--- src/rtl/xaddrgen2_if.sv ---
// Control, configuration and address bus of the xaddrgen2 sweep generator.
// The master drives the controls and config; the slave (the generator) returns addr/mem_en/done.
interface xaddrgen2_if #(
   parameter int unsigned MEM_ADDR_W = 10,
   parameter int unsigned PERIOD_W   = 10
);
   logic                  init;
   logic                  run;
   logic                  pause;
   logic [PERIOD_W-1:0]   delay;
   logic [PERIOD_W-1:0]   period;
   logic [PERIOD_W-1:0]   duty;
   logic [PERIOD_W-1:0]   iterations;
   logic [PERIOD_W-1:0]   iterations2;
   logic [MEM_ADDR_W-1:0] start;
   logic [MEM_ADDR_W-1:0] incr;
   logic [MEM_ADDR_W-1:0] shift;
   logic [MEM_ADDR_W-1:0] shift2;
   logic [MEM_ADDR_W-1:0] addr;
   logic                  mem_en;
   logic                  done;

   modport master (
      output init, run, pause, delay, period, duty, iterations, iterations2,
             start, incr, shift, shift2,
      input  addr, mem_en, done
   );

   modport slave (
      input  init, run, pause, delay, period, duty, iterations, iterations2,
             start, incr, shift, shift2,
      output addr, mem_en, done
   );
endinterface

--- src/rtl/xaddrgen2.sv ---
// Three-level nested-loop address generator with start delay, duty gating and pause.
// Addresses are built from running bases (outer, middle, current); no multipliers.
module xaddrgen2 #(
   parameter int unsigned MEM_ADDR_W = 10,
   parameter int unsigned PERIOD_W   = 10
) (
   input  logic       clk,
   input  logic       rst,
   xaddrgen2_if.slave bus
);
   typedef enum logic [1:0] {StIdle, StDelay, StRun} state_e;

   state_e                r_state;
   logic [PERIOD_W-1:0]   r_per_last, r_it_last, r_it2_last, r_duty, r_dly;
   logic [PERIOD_W-1:0]   r_i, r_j, r_k;
   logic [MEM_ADDR_W-1:0] r_incr, r_shift, r_shift2;
   logic [MEM_ADDR_W-1:0] r_base_k, r_base_j, r_cur, r_addr;
   logic                  r_mem_en, r_done;

   logic [PERIOD_W-1:0]   w_per_last, w_it_last, w_it2_last;
   logic [PERIOD_W-1:0]   w_i_n, w_j_n, w_k_n;
   logic [MEM_ADDR_W-1:0] w_base_k_n, w_base_j_n, w_cur_n;
   logic                  w_i_wrap, w_j_wrap, w_final, w_launch, w_en_n;

   // A zero count behaves as a count of one.
   function automatic logic [PERIOD_W-1:0] last_of(input logic [PERIOD_W-1:0] n);
      return (n == '0) ? '0 : n - PERIOD_W'(1);
   endfunction

   assign w_per_last = last_of(bus.period);
   assign w_it_last  = last_of(bus.iterations);
   assign w_it2_last = last_of(bus.iterations2);

   assign w_i_wrap = (r_i == r_per_last);
   assign w_j_wrap = (r_j == r_it_last);
   assign w_final  = w_i_wrap && w_j_wrap && (r_k == r_it2_last);
   assign w_launch = bus.run && ((r_state == StIdle) ||
                                 ((r_state == StRun) && w_final && !bus.pause));
   // i never exceeds period-1, so i < duty already clips duty to period.
   assign w_en_n   = (w_i_n < r_duty);

   always_comb begin
      w_i_n      = r_i + PERIOD_W'(1);
      w_j_n      = r_j;
      w_k_n      = r_k;
      w_base_k_n = r_base_k;
      w_base_j_n = r_base_j;
      w_cur_n    = r_cur + r_incr;
      if (w_i_wrap) begin
         w_i_n = '0;
         if (!w_j_wrap) begin
            w_j_n      = r_j + PERIOD_W'(1);
            w_base_j_n = r_base_j + r_shift;
            w_cur_n    = w_base_j_n;
         end else begin
            w_j_n      = '0;
            w_k_n      = r_k + PERIOD_W'(1);
            w_base_k_n = r_base_k + r_shift2;
            w_base_j_n = w_base_k_n;
            w_cur_n    = w_base_k_n;
         end
      end
   end

   always_ff @(posedge clk) begin
      if (rst) begin
         r_state    <= StIdle;
         r_per_last <= '0;
         r_it_last  <= '0;
         r_it2_last <= '0;
         r_duty     <= '0;
         r_dly      <= '0;
         r_i        <= '0;
         r_j        <= '0;
         r_k        <= '0;
         r_incr     <= '0;
         r_shift    <= '0;
         r_shift2   <= '0;
         r_base_k   <= '0;
         r_base_j   <= '0;
         r_cur      <= '0;
         r_addr     <= '0;
         r_mem_en   <= 1'b0;
         r_done     <= 1'b1;
      end else if (w_launch) begin
         // Fresh sweep from IDLE, or back-to-back restart from the final RUN cycle.
         r_per_last <= w_per_last;
         r_it_last  <= w_it_last;
         r_it2_last <= w_it2_last;
         r_duty     <= bus.duty;
         r_incr     <= bus.incr;
         r_shift    <= bus.shift;
         r_shift2   <= bus.shift2;
         r_i        <= '0;
         r_j        <= '0;
         r_k        <= '0;
         r_base_k   <= bus.start;
         r_base_j   <= bus.start;
         r_cur      <= bus.start;
         r_done     <= 1'b0;
         if ((r_state == StIdle) && (bus.delay != '0)) begin
            r_state  <= StDelay;
            r_dly    <= bus.delay - PERIOD_W'(1);
            r_mem_en <= 1'b0;
         end else begin
            r_state  <= StRun;
            r_mem_en <= (bus.duty != '0);
            if (bus.duty != '0) r_addr <= bus.start;
         end
      end else begin
         unique case (r_state)
            StIdle: begin
               if (bus.init) begin
                  r_base_k <= bus.start;
                  r_base_j <= bus.start;
                  r_cur    <= bus.start;
                  r_addr   <= bus.start;
               end
            end
            StDelay: begin
               if (!bus.pause) begin
                  if (r_dly == '0) begin
                     r_state  <= StRun;
                     r_mem_en <= (r_duty != '0);
                     if (r_duty != '0) r_addr <= r_cur;
                  end else begin
                     r_dly <= r_dly - PERIOD_W'(1);
                  end
               end
            end
            StRun: begin
               if (bus.pause) begin
                  r_mem_en <= 1'b0;
               end else if (w_final) begin
                  r_state  <= StIdle;
                  r_mem_en <= 1'b0;
                  r_done   <= 1'b1;
               end else begin
                  r_i      <= w_i_n;
                  r_j      <= w_j_n;
                  r_k      <= w_k_n;
                  r_base_k <= w_base_k_n;
                  r_base_j <= w_base_j_n;
                  r_cur    <= w_cur_n;
                  r_mem_en <= w_en_n;
                  if (w_en_n) r_addr <= w_cur_n;
               end
            end
            default: r_state <= StIdle;
         endcase
      end
   end

   assign bus.addr   = r_addr;
   assign bus.mem_en = r_mem_en;
   assign bus.done   = r_done;
endmodule
--- src/flat_wrapper.sv ---
// flat-port wrapper written by rule: the top's interface ports become plain ports
module xaddrgen2_flat 
#(
   parameter int unsigned MEM_ADDR_W = 10,
   parameter int unsigned PERIOD_W   = 10
)
  (clk, rst, bus_init, bus_run, bus_pause, bus_delay, bus_period, bus_duty, bus_iterations, bus_iterations2, bus_start, bus_incr, bus_shift, bus_shift2, bus_addr, bus_mem_en, bus_done);
  xaddrgen2_if #(.MEM_ADDR_W(MEM_ADDR_W), .PERIOD_W(PERIOD_W)) bus_i ();
  input  logic clk;
  input  logic rst;
  input wire logic [$bits(bus_i.init)-1:0] bus_init;
  input wire logic [$bits(bus_i.run)-1:0] bus_run;
  input wire logic [$bits(bus_i.pause)-1:0] bus_pause;
  input wire logic [$bits(bus_i.delay)-1:0] bus_delay;
  input wire logic [$bits(bus_i.period)-1:0] bus_period;
  input wire logic [$bits(bus_i.duty)-1:0] bus_duty;
  input wire logic [$bits(bus_i.iterations)-1:0] bus_iterations;
  input wire logic [$bits(bus_i.iterations2)-1:0] bus_iterations2;
  input wire logic [$bits(bus_i.start)-1:0] bus_start;
  input wire logic [$bits(bus_i.incr)-1:0] bus_incr;
  input wire logic [$bits(bus_i.shift)-1:0] bus_shift;
  input wire logic [$bits(bus_i.shift2)-1:0] bus_shift2;
  output wire logic [$bits(bus_i.addr)-1:0] bus_addr;
  output wire logic [$bits(bus_i.mem_en)-1:0] bus_mem_en;
  output wire logic [$bits(bus_i.done)-1:0] bus_done;
  assign bus_i.init = bus_init;
  assign bus_i.run = bus_run;
  assign bus_i.pause = bus_pause;
  assign bus_i.delay = bus_delay;
  assign bus_i.period = bus_period;
  assign bus_i.duty = bus_duty;
  assign bus_i.iterations = bus_iterations;
  assign bus_i.iterations2 = bus_iterations2;
  assign bus_i.start = bus_start;
  assign bus_i.incr = bus_incr;
  assign bus_i.shift = bus_shift;
  assign bus_i.shift2 = bus_shift2;
  assign bus_addr = bus_i.addr;
  assign bus_mem_en = bus_i.mem_en;
  assign bus_done = bus_i.done;
  xaddrgen2 #(.MEM_ADDR_W(MEM_ADDR_W), .PERIOD_W(PERIOD_W)) u_core (.clk(clk), .rst(rst), .bus(bus_i));
endmodule
--- config.mk ---
export PLATFORM = ihp-sg13g2
export DESIGN_NAME = xaddrgen2_flat
export DESIGN_NICKNAME = d
export VERILOG_FILES = /design/src/rtl/xaddrgen2_if.sv /design/src/rtl/xaddrgen2.sv /design/src/flat_wrapper.sv
export SDC_FILE = /design/constraint.sdc
export NUM_CORES = 1
export LEC_CHECK = 0
export BUFFER_PORTS_ARGS = -buffer_cell sg13g2_buf_2
export CORE_ASPECT_RATIO = 0.75
export CORE_MARGIN = 20
export CORE_UTILIZATION = 35
export CTS_CLUSTER_SIZE = 6
export DETAILED_ROUTE_END_ITERATION = 10
export GPL_ROUTABILITY_DRIVEN = 1
export PLACE_DENSITY = 0.49
export SLEW_MARGIN = 15
export SYNTH_ARGS = -nofsm -noshare
export SYNTH_HDL_FRONTEND = slang
export SYNTH_SLANG_ARGS = --single-unit
export TNS_END_PERCENT = 5
--- constraint.sdc ---
create_clock -name clk -period 2.15 [get_ports clk]
set_input_delay 0 -clock clk [delete_from_list [all_inputs] [get_ports clk]]
set_output_delay 0 -clock clk [all_outputs]
set_load 0.01 [all_outputs]
--- ihp-sg13g2_excerpts/config.mk ---
# Excerpt of ihp-sg13g2/config.mk
# A value set with ?= is a default, which the design's own settings replace.
export DONT_USE_CELLS += \
sg13g2_lgcp_1 \
sg13g2_sighold \
sg13g2_slgcp_1 \
sg13g2_dfrbp_2
export MIN_ROUTING_LAYER    ?= Metal2
export MAX_ROUTING_LAYER    ?= Metal5
--- ihp-sg13g2_excerpts/tech.lef ---
# Excerpt of ihp-sg13g2/lef/sg13g2_tech.lef
LAYER Metal2
  TYPE ROUTING ;
  DIRECTION VERTICAL ;
  PITCH 0.48 ;
  WIDTH 0.20 ;
END Metal2
LAYER Metal3
  TYPE ROUTING ;
  DIRECTION HORIZONTAL ;
  PITCH 0.42 ;
  WIDTH 0.20 ;
END Metal3
LAYER Metal4
  TYPE ROUTING ;
  DIRECTION VERTICAL ;
  PITCH 0.48 ;
  WIDTH 0.20 ;
END Metal4
LAYER Metal5
  TYPE ROUTING ;
  DIRECTION HORIZONTAL ;
  PITCH 0.42 ;
  WIDTH 0.20 ;
END Metal5
# Excerpt of ihp-sg13g2/lef/sg13g2_stdcell.lef
SITE CoreSite
  CLASS CORE ;
  SIZE 0.48 BY 3.78 ;
END CoreSite
--- ihp-sg13g2_excerpts/setRC.tcl ---
# Excerpt of ihp-sg13g2/setRC.tcl
# Resistance in kohm and capacitance in pF, per um of wire. Final timing uses extracted values instead.
set_layer_rc -layer Metal2 -resistance 2.53519E-03 -capacitance 1.69121E-04
set_layer_rc -layer Metal3 -resistance 1.54329E-03 -capacitance 1.82832E-04
set_layer_rc -layer Metal4 -resistance 6.31424E-04 -capacitance 1.66454E-04
set_layer_rc -layer Metal5 -resistance 6.84051E-04 -capacitance 8.57431E-05
set_wire_rc -signal -resistance 2.07259E-03 -capacitance 1.73072E-04
set_wire_rc -clock -resistance 2.48603E-03 -capacitance 1.44812E-04
--- ihp-sg13g2_excerpts/cells.lib ---
/* An excerpt, not the whole library; the values are those that the flow read. Cells: for some kinds
   of gate, the type with the most instances after synthesis. It also covers part of the worst setup
   path after layout. Some of that path's arcs have their delay table, with only the index points
   near the path's slews and loads. Where several tables fit an arc's edges, the slowest sets its
   delay; tables that set no delay on this path are left out. Other cells, attributes and tables are
   omitted. */
/* ihp-sg13g2/lib/sg13g2_stdcell_typ_1p20V_25C.lib */
library (sg13g2_stdcell_typ_1p20V_25C) {
  delay_model : table_lookup;
  capacitive_load_unit (1,pf);
  leakage_power_unit : "1pW";
  time_unit : "1ns";
  voltage_unit : "1V";
  input_threshold_pct_fall : 50;
  input_threshold_pct_rise : 50;
  nom_temperature : 25;
  nom_voltage : 1.2;
  output_threshold_pct_fall : 50;
  output_threshold_pct_rise : 50;
  slew_lower_threshold_pct_fall : 20;
  slew_lower_threshold_pct_rise : 20;
  slew_upper_threshold_pct_fall : 80;
  slew_upper_threshold_pct_rise : 80;
  operating_conditions (sg13g2_stdcell_typ_1p20V_25C) {
    process : 1;
    temperature : 25;
    voltage : 1.2;
  }
  lu_table_template (TIMING_DELAY_7x7ds1) {
    variable_1 : input_net_transition;
    variable_2 : total_output_net_capacitance;
  }
  cell (sg13g2_a221oi_1) {
    area : 14.5152;
    pin (Y) {
      direction : "output";
      function : "!((A1*A2)+(B1*B2)+C1)";
      timing () {
        related_pin : "A1";
        timing_sense : negative_unate;
        timing_type : combinational;
        when : "(A2 * B1 * !B2 * !C1)";
        cell_rise (TIMING_DELAY_7x7ds1) {
          index_1 ("0.0186, 0.0966");
          index_2 ("0.001, 0.0234");
          values ( \
            "0.10679, 0.30735", \
            "0.135137, 0.3378" \
          );
        }
      }
    }
    pin (A1) {
      direction : "input";
      capacitance : 0.00296655;
    }
    pin (A2) {
      direction : "input";
      capacitance : 0.00300247;
    }
    pin (B1) {
      direction : "input";
      capacitance : 0.00292453;
    }
    pin (B2) {
      direction : "input";
      capacitance : 0.00302059;
    }
    pin (C1) {
      direction : "input";
      capacitance : 0.0028559;
    }
  }
  cell (sg13g2_buf_4) {
    area : 14.5152;
    pin (X) {
      direction : "output";
      function : "A";
      timing () {
        related_pin : "A";
        timing_sense : positive_unate;
        timing_type : combinational;
        cell_fall (TIMING_DELAY_7x7ds1) {
          index_1 ("0.174, 0.3294, 0.6408");
          index_2 ("0.001, 0.0936, 0.156");
          values ( \
            "0.124525, 0.191821, 0.227359", \
            "0.159644, 0.231784, 0.267445", \
            "0.206049, 0.287523, 0.324136" \
          );
        }
      }
    }
    pin (A) {
      direction : "input";
      capacitance : 0.00370215;
    }
  }
  cell (sg13g2_dfrbpq_1) {
    area : 48.9888;
    cell_leakage_power : 510.516;
    pin (Q) {
      direction : "output";
      function : "IQ";
    }
    pin (CLK) {
      direction : "input";
      capacitance : 0.00276968;
    }
    pin (D) {
      direction : "input";
      capacitance : 0.00141962;
    }
    pin (RESET_B) {
      direction : "input";
      capacitance : 0.00508666;
    }
    ff (IQ,IQN) {
      clear : "RESET_B'";
      clocked_on : "CLK";
      next_state : "D";
    }
  }
  cell (sg13g2_nand2_1) {
    area : 7.2576;
    cell_leakage_power : 81.2456;
    pin (Y) {
      direction : "output";
      function : "!(A*B)";
    }
    pin (A) {
      direction : "input";
      capacitance : 0.00288593;
    }
    pin (B) {
      direction : "input";
      capacitance : 0.00297812;
    }
  }
  cell (sg13g2_nor2_1) {
    area : 7.2576;
    cell_leakage_power : 82.9235;
    pin (Y) {
      direction : "output";
      function : "!(A+B)";
    }
    pin (A) {
      direction : "input";
      capacitance : 0.00304068;
    }
    pin (B) {
      direction : "input";
      capacitance : 0.00291906;
    }
  }
  cell (sg13g2_nor4_2) {
    area : 21.7728;
    pin (Y) {
      direction : "output";
      function : "!(A+B+C+D)";
      timing () {
        related_pin : "A";
        timing_sense : negative_unate;
        timing_type : combinational;
        cell_rise (TIMING_DELAY_7x7ds1) {
          index_1 ("0.0186, 0.0966");
          index_2 ("0.001, 0.0468");
          values ( \
            "0.111204, 0.386114", \
            "0.13666, 0.41212" \
          );
        }
      }
    }
    pin (A) {
      direction : "input";
      capacitance : 0.00575888;
    }
    pin (B) {
      direction : "input";
      capacitance : 0.00571716;
    }
    pin (C) {
      direction : "input";
      capacitance : 0.00567206;
    }
    pin (D) {
      direction : "input";
      capacitance : 0.00553397;
    }
  }
  cell (sg13g2_o21ai_1) {
    area : 9.072;
    pin (Y) {
      direction : "output";
      function : "!((A1+A2)*B1)";
      timing () {
        related_pin : "B1";
        timing_sense : negative_unate;
        timing_type : combinational;
        when : "(!A1 * A2)";
        cell_rise (TIMING_DELAY_7x7ds1) {
          index_1 ("0.0186, 0.0966");
          index_2 ("0.001, 0.0234");
          values ( \
            "0.0262113, 0.103863", \
            "0.049992, 0.147256" \
          );
        }
      }
    }
    pin (A1) {
      direction : "input";
      capacitance : 0.00337155;
    }
    pin (A2) {
      direction : "input";
      capacitance : 0.0033406;
    }
    pin (B1) {
      direction : "input";
      capacitance : 0.00320963;
    }
  }
  cell (sg13g2_xor2_1) {
    area : 14.5152;
    pin (X) {
      direction : "output";
      function : "(A^B)";
      timing () {
        related_pin : "A";
        timing_sense : positive_unate;
        timing_type : combinational;
        when : "!B";
        cell_fall (TIMING_DELAY_7x7ds1) {
          index_1 ("0.0186, 0.0966, 0.174");
          index_2 ("0.001, 0.0234");
          values ( \
            "0.0876569, 0.14919", \
            "0.116582, 0.179129", \
            "0.136023, 0.200303" \
          );
        }
      }
    }
    pin (A) {
      direction : "input";
      capacitance : 0.00574527;
    }
    pin (B) {
      direction : "input";
      capacitance : 0.00513561;
    }
  }
}
==> Cells and area after synthesis, for the excerpt's cell types <==
{ "synth_cell_usage": {"columns": ["cell_type", "n", "area_um2"], "rows": [
  ["nand2_1", 202, 1466.0],
  ["dfrbpq_1", 154, 7544.3],
  ["nor2_1", 145, 1052.4],
  ["o21ai_1", 107, 970.7],
  ["xor2_1", 54, 783.8],
  ["a221oi_1", 23, 333.8],
  ["buf_4", 5, 72.6],
  ["nor4_2", 1, 21.8],
  ["other types (26)", 642, 6512.6],
  ["total", 1333, 18758.0]
]} }

==> Worst setup path after layout, arc by arc <==
Extracted parasitics: loads include the wires, and delays are computed at the effective capacitance, not at the whole load.
{ "layout_path_start": {"path_type": "register -> register", "launch_clock_arrival_ns": 0.3753} }
{ "layout_path_arcs": {"columns": ["cell_type", "arc", "edges", "input_wire_delay_ns", "in_slew_ns", "load_cap_pF", "arc_delay_ns", "out_arrival_ns"], "rows": [
  ["dfrbpq_1", "CLK to Q", "rise to fall", 0.0000, 0.0272, 0.0190, 0.2024, 0.5777],
  ["xor2_1", "A to X", "fall to fall", 0.0003, 0.0661, 0.0112, 0.1336, 0.7115],
  ["nor4_2", "A to Y", "fall to rise", 0.0002, 0.0863, 0.0056, 0.1612, 0.8730],
  ["nand4_1", "C to Y", "rise to fall", 0.0000, 0.1134, 0.0131, 0.2081, 1.0811],
  ["buf_4", "A to X", "fall to fall", 0.0002, 0.1799, 0.0428, 0.1556, 1.2369],
  ["nor3_2", "B to Y", "fall to rise", 0.0012, 0.0508, 0.0189, 0.1553, 1.3934],
  ["a21oi_2", "A1 to Y", "rise to fall", 0.0003, 0.1490, 0.0276, 0.1478, 1.5414],
  ["buf_1", "A to X", "fall to fall", 0.0006, 0.1139, 0.0430, 0.1904, 1.7325],
  ["buf_2", "A to X", "fall to fall", 0.0007, 0.1380, 0.0415, 0.1662, 1.8994],
  ["a221oi_1", "A1 to Y", "fall to rise", 0.0006, 0.0779, 0.0111, 0.2193, 2.1193],
  ["o21ai_1", "B1 to Y", "rise to fall", 0.0002, 0.2036, 0.0040, 0.0841, 2.2036],
  ["o21ai_1", "B1 to Y", "fall to rise", 0.0000, 0.0645, 0.0035, 0.0500, 2.2536],
  ["nor2_1", "B to Y", "rise to fall", 0.0000, 0.0730, 0.0023, 0.0408, 2.2944]
]} }
{ "layout_path_end": {"arrival_time_ns": 2.2944, "required_time_ns": 2.4060, "path_slack_ns": 0.1116} }

==> flow_metrics.py <==
metrics = {
    "synthesis": {
        "ys_types": 34,
        "ys_seq_elements": 154,
        "yosys.area.top_type": "dfrbpq_1",
        "ys_seq_area_frac": 0.402,
        "ys.flop_type": "dfrbpq_1",
        "synth_top_area_share": 0.402,
        "synthTopCellsByArea": "dfrbpq_1 (40%), nand2_1 (7.8%), a21oi_1 (6.1%)",
        "netlist_area_mm2": 0.0188,
        "ys_warn_count": 1,
        "syn_avg_cell_area_um2": 14.1,
        "synthCells": 1333,
    },
    "global_route": {
        "grt_max_degree": 17,
        "grt_pass1_vias": 10577,
        "grt_overflow_total": 0,
        "antenna_found_initial": 0,
        "track_usage": 0.0793,
        "grt_pass1_wl_mm": 68.6,
    },
    "sta": {
        "min_period_ns": 2.04,
        "drv_fanout": 1,
        "setup_violations": 0,
        "finalCritPeriodShare": 0.948,
        "relSlewSlack": 0.839,
        "fin_skew_ns": 0.0112,
        "worst_pin_slew_ns": 0.404,
        "fmax_mhz": 491,
        "finalMaxSlewViolations": 0,
        "timing.hold.ws_ns": 0.0327,
        "finalHoldViolations": 0,
    },
    "route": {
        "wirelength_metal2_mm": 21.6,
        "routedWlPerCell_um": 24.6,
        "vias": 9979,
        "metal3WireLength_mm": 22.5,
        "wl_metal4_um": 541,
        "wl_mm": 44.7,
        "first_pass_iters": 4,
        "drcViolationCount": 0,
        "ant_nets": 0,
        "via_per_inst": 5.48,
        "drt_iter0_drc": 318,
    },
    "clock_network": {
        "cts_tree": "built",
        "cts.sinks": 154,
        "clock_path_buffers": 3,
        "clk_latency_ns": 0.38,
        "clkTransAtPathRegs_ns": 0.03,
        "cts-root-buf": "buf_8",
        "htreeDepth": 5,
        "cts_made_buffers": 49,
    },
    "layout": {
        "antennaDiodeCount": 0,
        "fin_cells": 1821,
        "synthToLayoutAreaGrowth_pct": 32.2,
        "nFillCells": 3197,
        "drive_above_1_share": 0.128,
        "final_common_cell": "nand2_1",
        "nNetsFinal": 1912,
        "stdcell_area_mm2": 0.0248,
        "final_cell_mix": "nand2_1 (201), dfrbpq_1 (154), tiehi (154)",
    },
    "power_and_ir_drop": {
        "p_per_area_mw_per_mm2": 405,
        "p_leak_nw": 1860,
        "ir_drop_mv": 14.3,
    },
    "floorplan": {
        "start_util": 0.358,
        "num_rows": 52,
        "core_area_mm2": 0.0525,
        "fp.dieW_um": 307,
        "die_h_um": 240,
        "fp.dieArea_mm2": 0.0739,
        "ioPinCount": 107,
        "taps": 0,
    },
    "worst_setup_path": {
        "worstSetupPathDepth": 12,
        "critPathLaunchType": "flop",
        "endpoint": "u_core.bus.addr[3]",
        "worstReg2RegEnd": "u_core.bus.addr[3]",
        "cp_num_buf_inv": 3,
        "max_stage_delay_ns": 0.22,
        "crit_path_max_fanout": 8,
        "crit_top_cell": "o21ai_1",
        "end_kind": "flop",
        "crit_arrival_ns": 2.29,
        "crit_type": "flop to flop",
        "crit_family": "simple AND/OR/NAND/NOR gates",
        "path_cells": "xor2_1 -> nor4_2 -> nand4_1 -> buf_4 -> nor3_2 -> a21oi_2 -> buf_1 -> buf_2 -> a221oi_1 -> o21ai_1 -> o21ai_1 -> nor2_1",
        "required_ns": 2.41,
        "r2r_start": "u_core.r_j[8]",
        "rrSetupSlack_ns": 0.11,
        "reg2reg_depth": 12,
        "critPathLaunch": "u_core.r_j[8]",
        "crit_slowest_cell": "a221oi_1",
    },
    "flow_run": {
        "drv_cap": 0,
    },
    "placed_design": {
        "gp_congestion": 0.498,
        "placed_cell_area_mm2": 0.0213,
        "dp.cells": 1650,
        "port_buffers": 106,
        "dp_hpwl_mm": 35.4,
    },
    "min_path": {
        "hold_path_class": "input port to flop",
    },
    "status": {
        "violations": "max-fanout violations",
        "outcome": "finished, violations left",
    },
}
worst min-delay path by stage:
stage / start / end / depth (start not counted)
2_1_floorplan: bus_iterations2[0] / u_core.r_it2_last[0] / 1
3_3_place_gp: bus_incr[1] / u_core.r_incr[1] / 3
3_5_place_dp: bus_shift2[7] / u_core.r_shift2[7] / 3
4_1_cts: bus_delay[1] / u_core.r_dly[1] / 5
5_1_grt: bus_delay[1] / u_core.r_dly[1] / 5
6_report: bus_delay[1] / u_core.r_dly[1] / 5
cells in the mapped netlist, types with 10 or more instances:
| library cell | instances |
|---|---|
| or2_1 | 17 |
| nand4_1 | 14 |
| nor4_1 | 17 |
| o21ai_1 | 107 |
| a21oi_1 | 126 |
| dfrbpq_1 | 154 |
| nor2_1 | 145 |
| mux2_1 | 10 |
| a21o_1 | 18 |
| buf_2 | 20 |
| inv_1 | 42 |
| nand3_1 | 33 |
| nand2_1 | 202 |
| xor2_1 | 54 |
| xnor2_1 | 71 |
| nor2b_1 | 31 |
| a221oi_1 | 23 |
| buf_1 | 70 |
| and4_1 | 11 |
| and2_1 | 28 |
| nor3_1 | 42 |
| nand2b_1 | 25 |
| a22oi_1 | 28 |
worst register-to-register path: cells and delay by family, from the launching register on:
family          cells  stage delay, ns
xor+xnor            1            0.13
compound gates      4            0.50
simple gates        4            0.57
flops               1            0.20
buf+inv             3            0.52
through the flow:
| step | power [mW] | worst slack, ns | setup TNS, ns | util |
|---|---|---|---|---|
| 2_1_floorplan | 5.92 | 0.174 | 0 | - |
| 3_3_place_gp | 6.64 | 0.00980 | 0 | 0.406 |
| 3_5_place_dp | 6.65 | 0.0225 | 0 | 0.406 |
| 4_1_cts | 10.1 | 0.0257 | 0 | 0.468 |
| 5_1_grt | 10.5 | -0.0280 | -0.105 | 0.473 |
| 6_report | 10.1 | 0.112 | 0 | 0.473 |
cell families after synthesis:
kind of cell    Yosys count  share of synthesized area
xor+xnor                125                     0.0967
simple gates            597                      0.270
other cells               1                   0.000387
compound gates          303                      0.160
flops                   154                      0.402
buf+inv                 143                     0.0615
mux                      10                    0.00967
timing repair:
action,in CTS,in global routing
hold buffers,105,0
gates resized for setup,1,31
setup buffers,0,11
endpoints found under the hold margin,100,0
setup endpoints to repair,1,114
pin swaps,0,21
area by class of cell:
cell class	count	area (um2)	share of cell area
clock inverters	6	32.7	0.00132
repair buffers	381	4180	0.169
flip-flops and latches	154	7540	0.304
clock buffers	49	1500	0.0606
multi-input cells	1035	10200	0.411
tie cells	154	1120	0.0451
inverters	42	229	0.00922
report_power, final:
group | switching (mW) | internal, mW
Combinational | 1.24 | 1.00
Sequential | 0.218 | 4.34
Clock | 1.04 | 2.22
Total | 2.50 | 7.56
metal layers:
metal   vias to the layer above  part of all wire  track usage
Metal1                     5455                 -            -
Metal2                     4431              0.48        0.171
Metal3                       91              0.50        0.148
Metal4                        2             0.012            0
Metal5                        -          0.000045            0
Note: power is estimated with default switching activity, not from simulation.
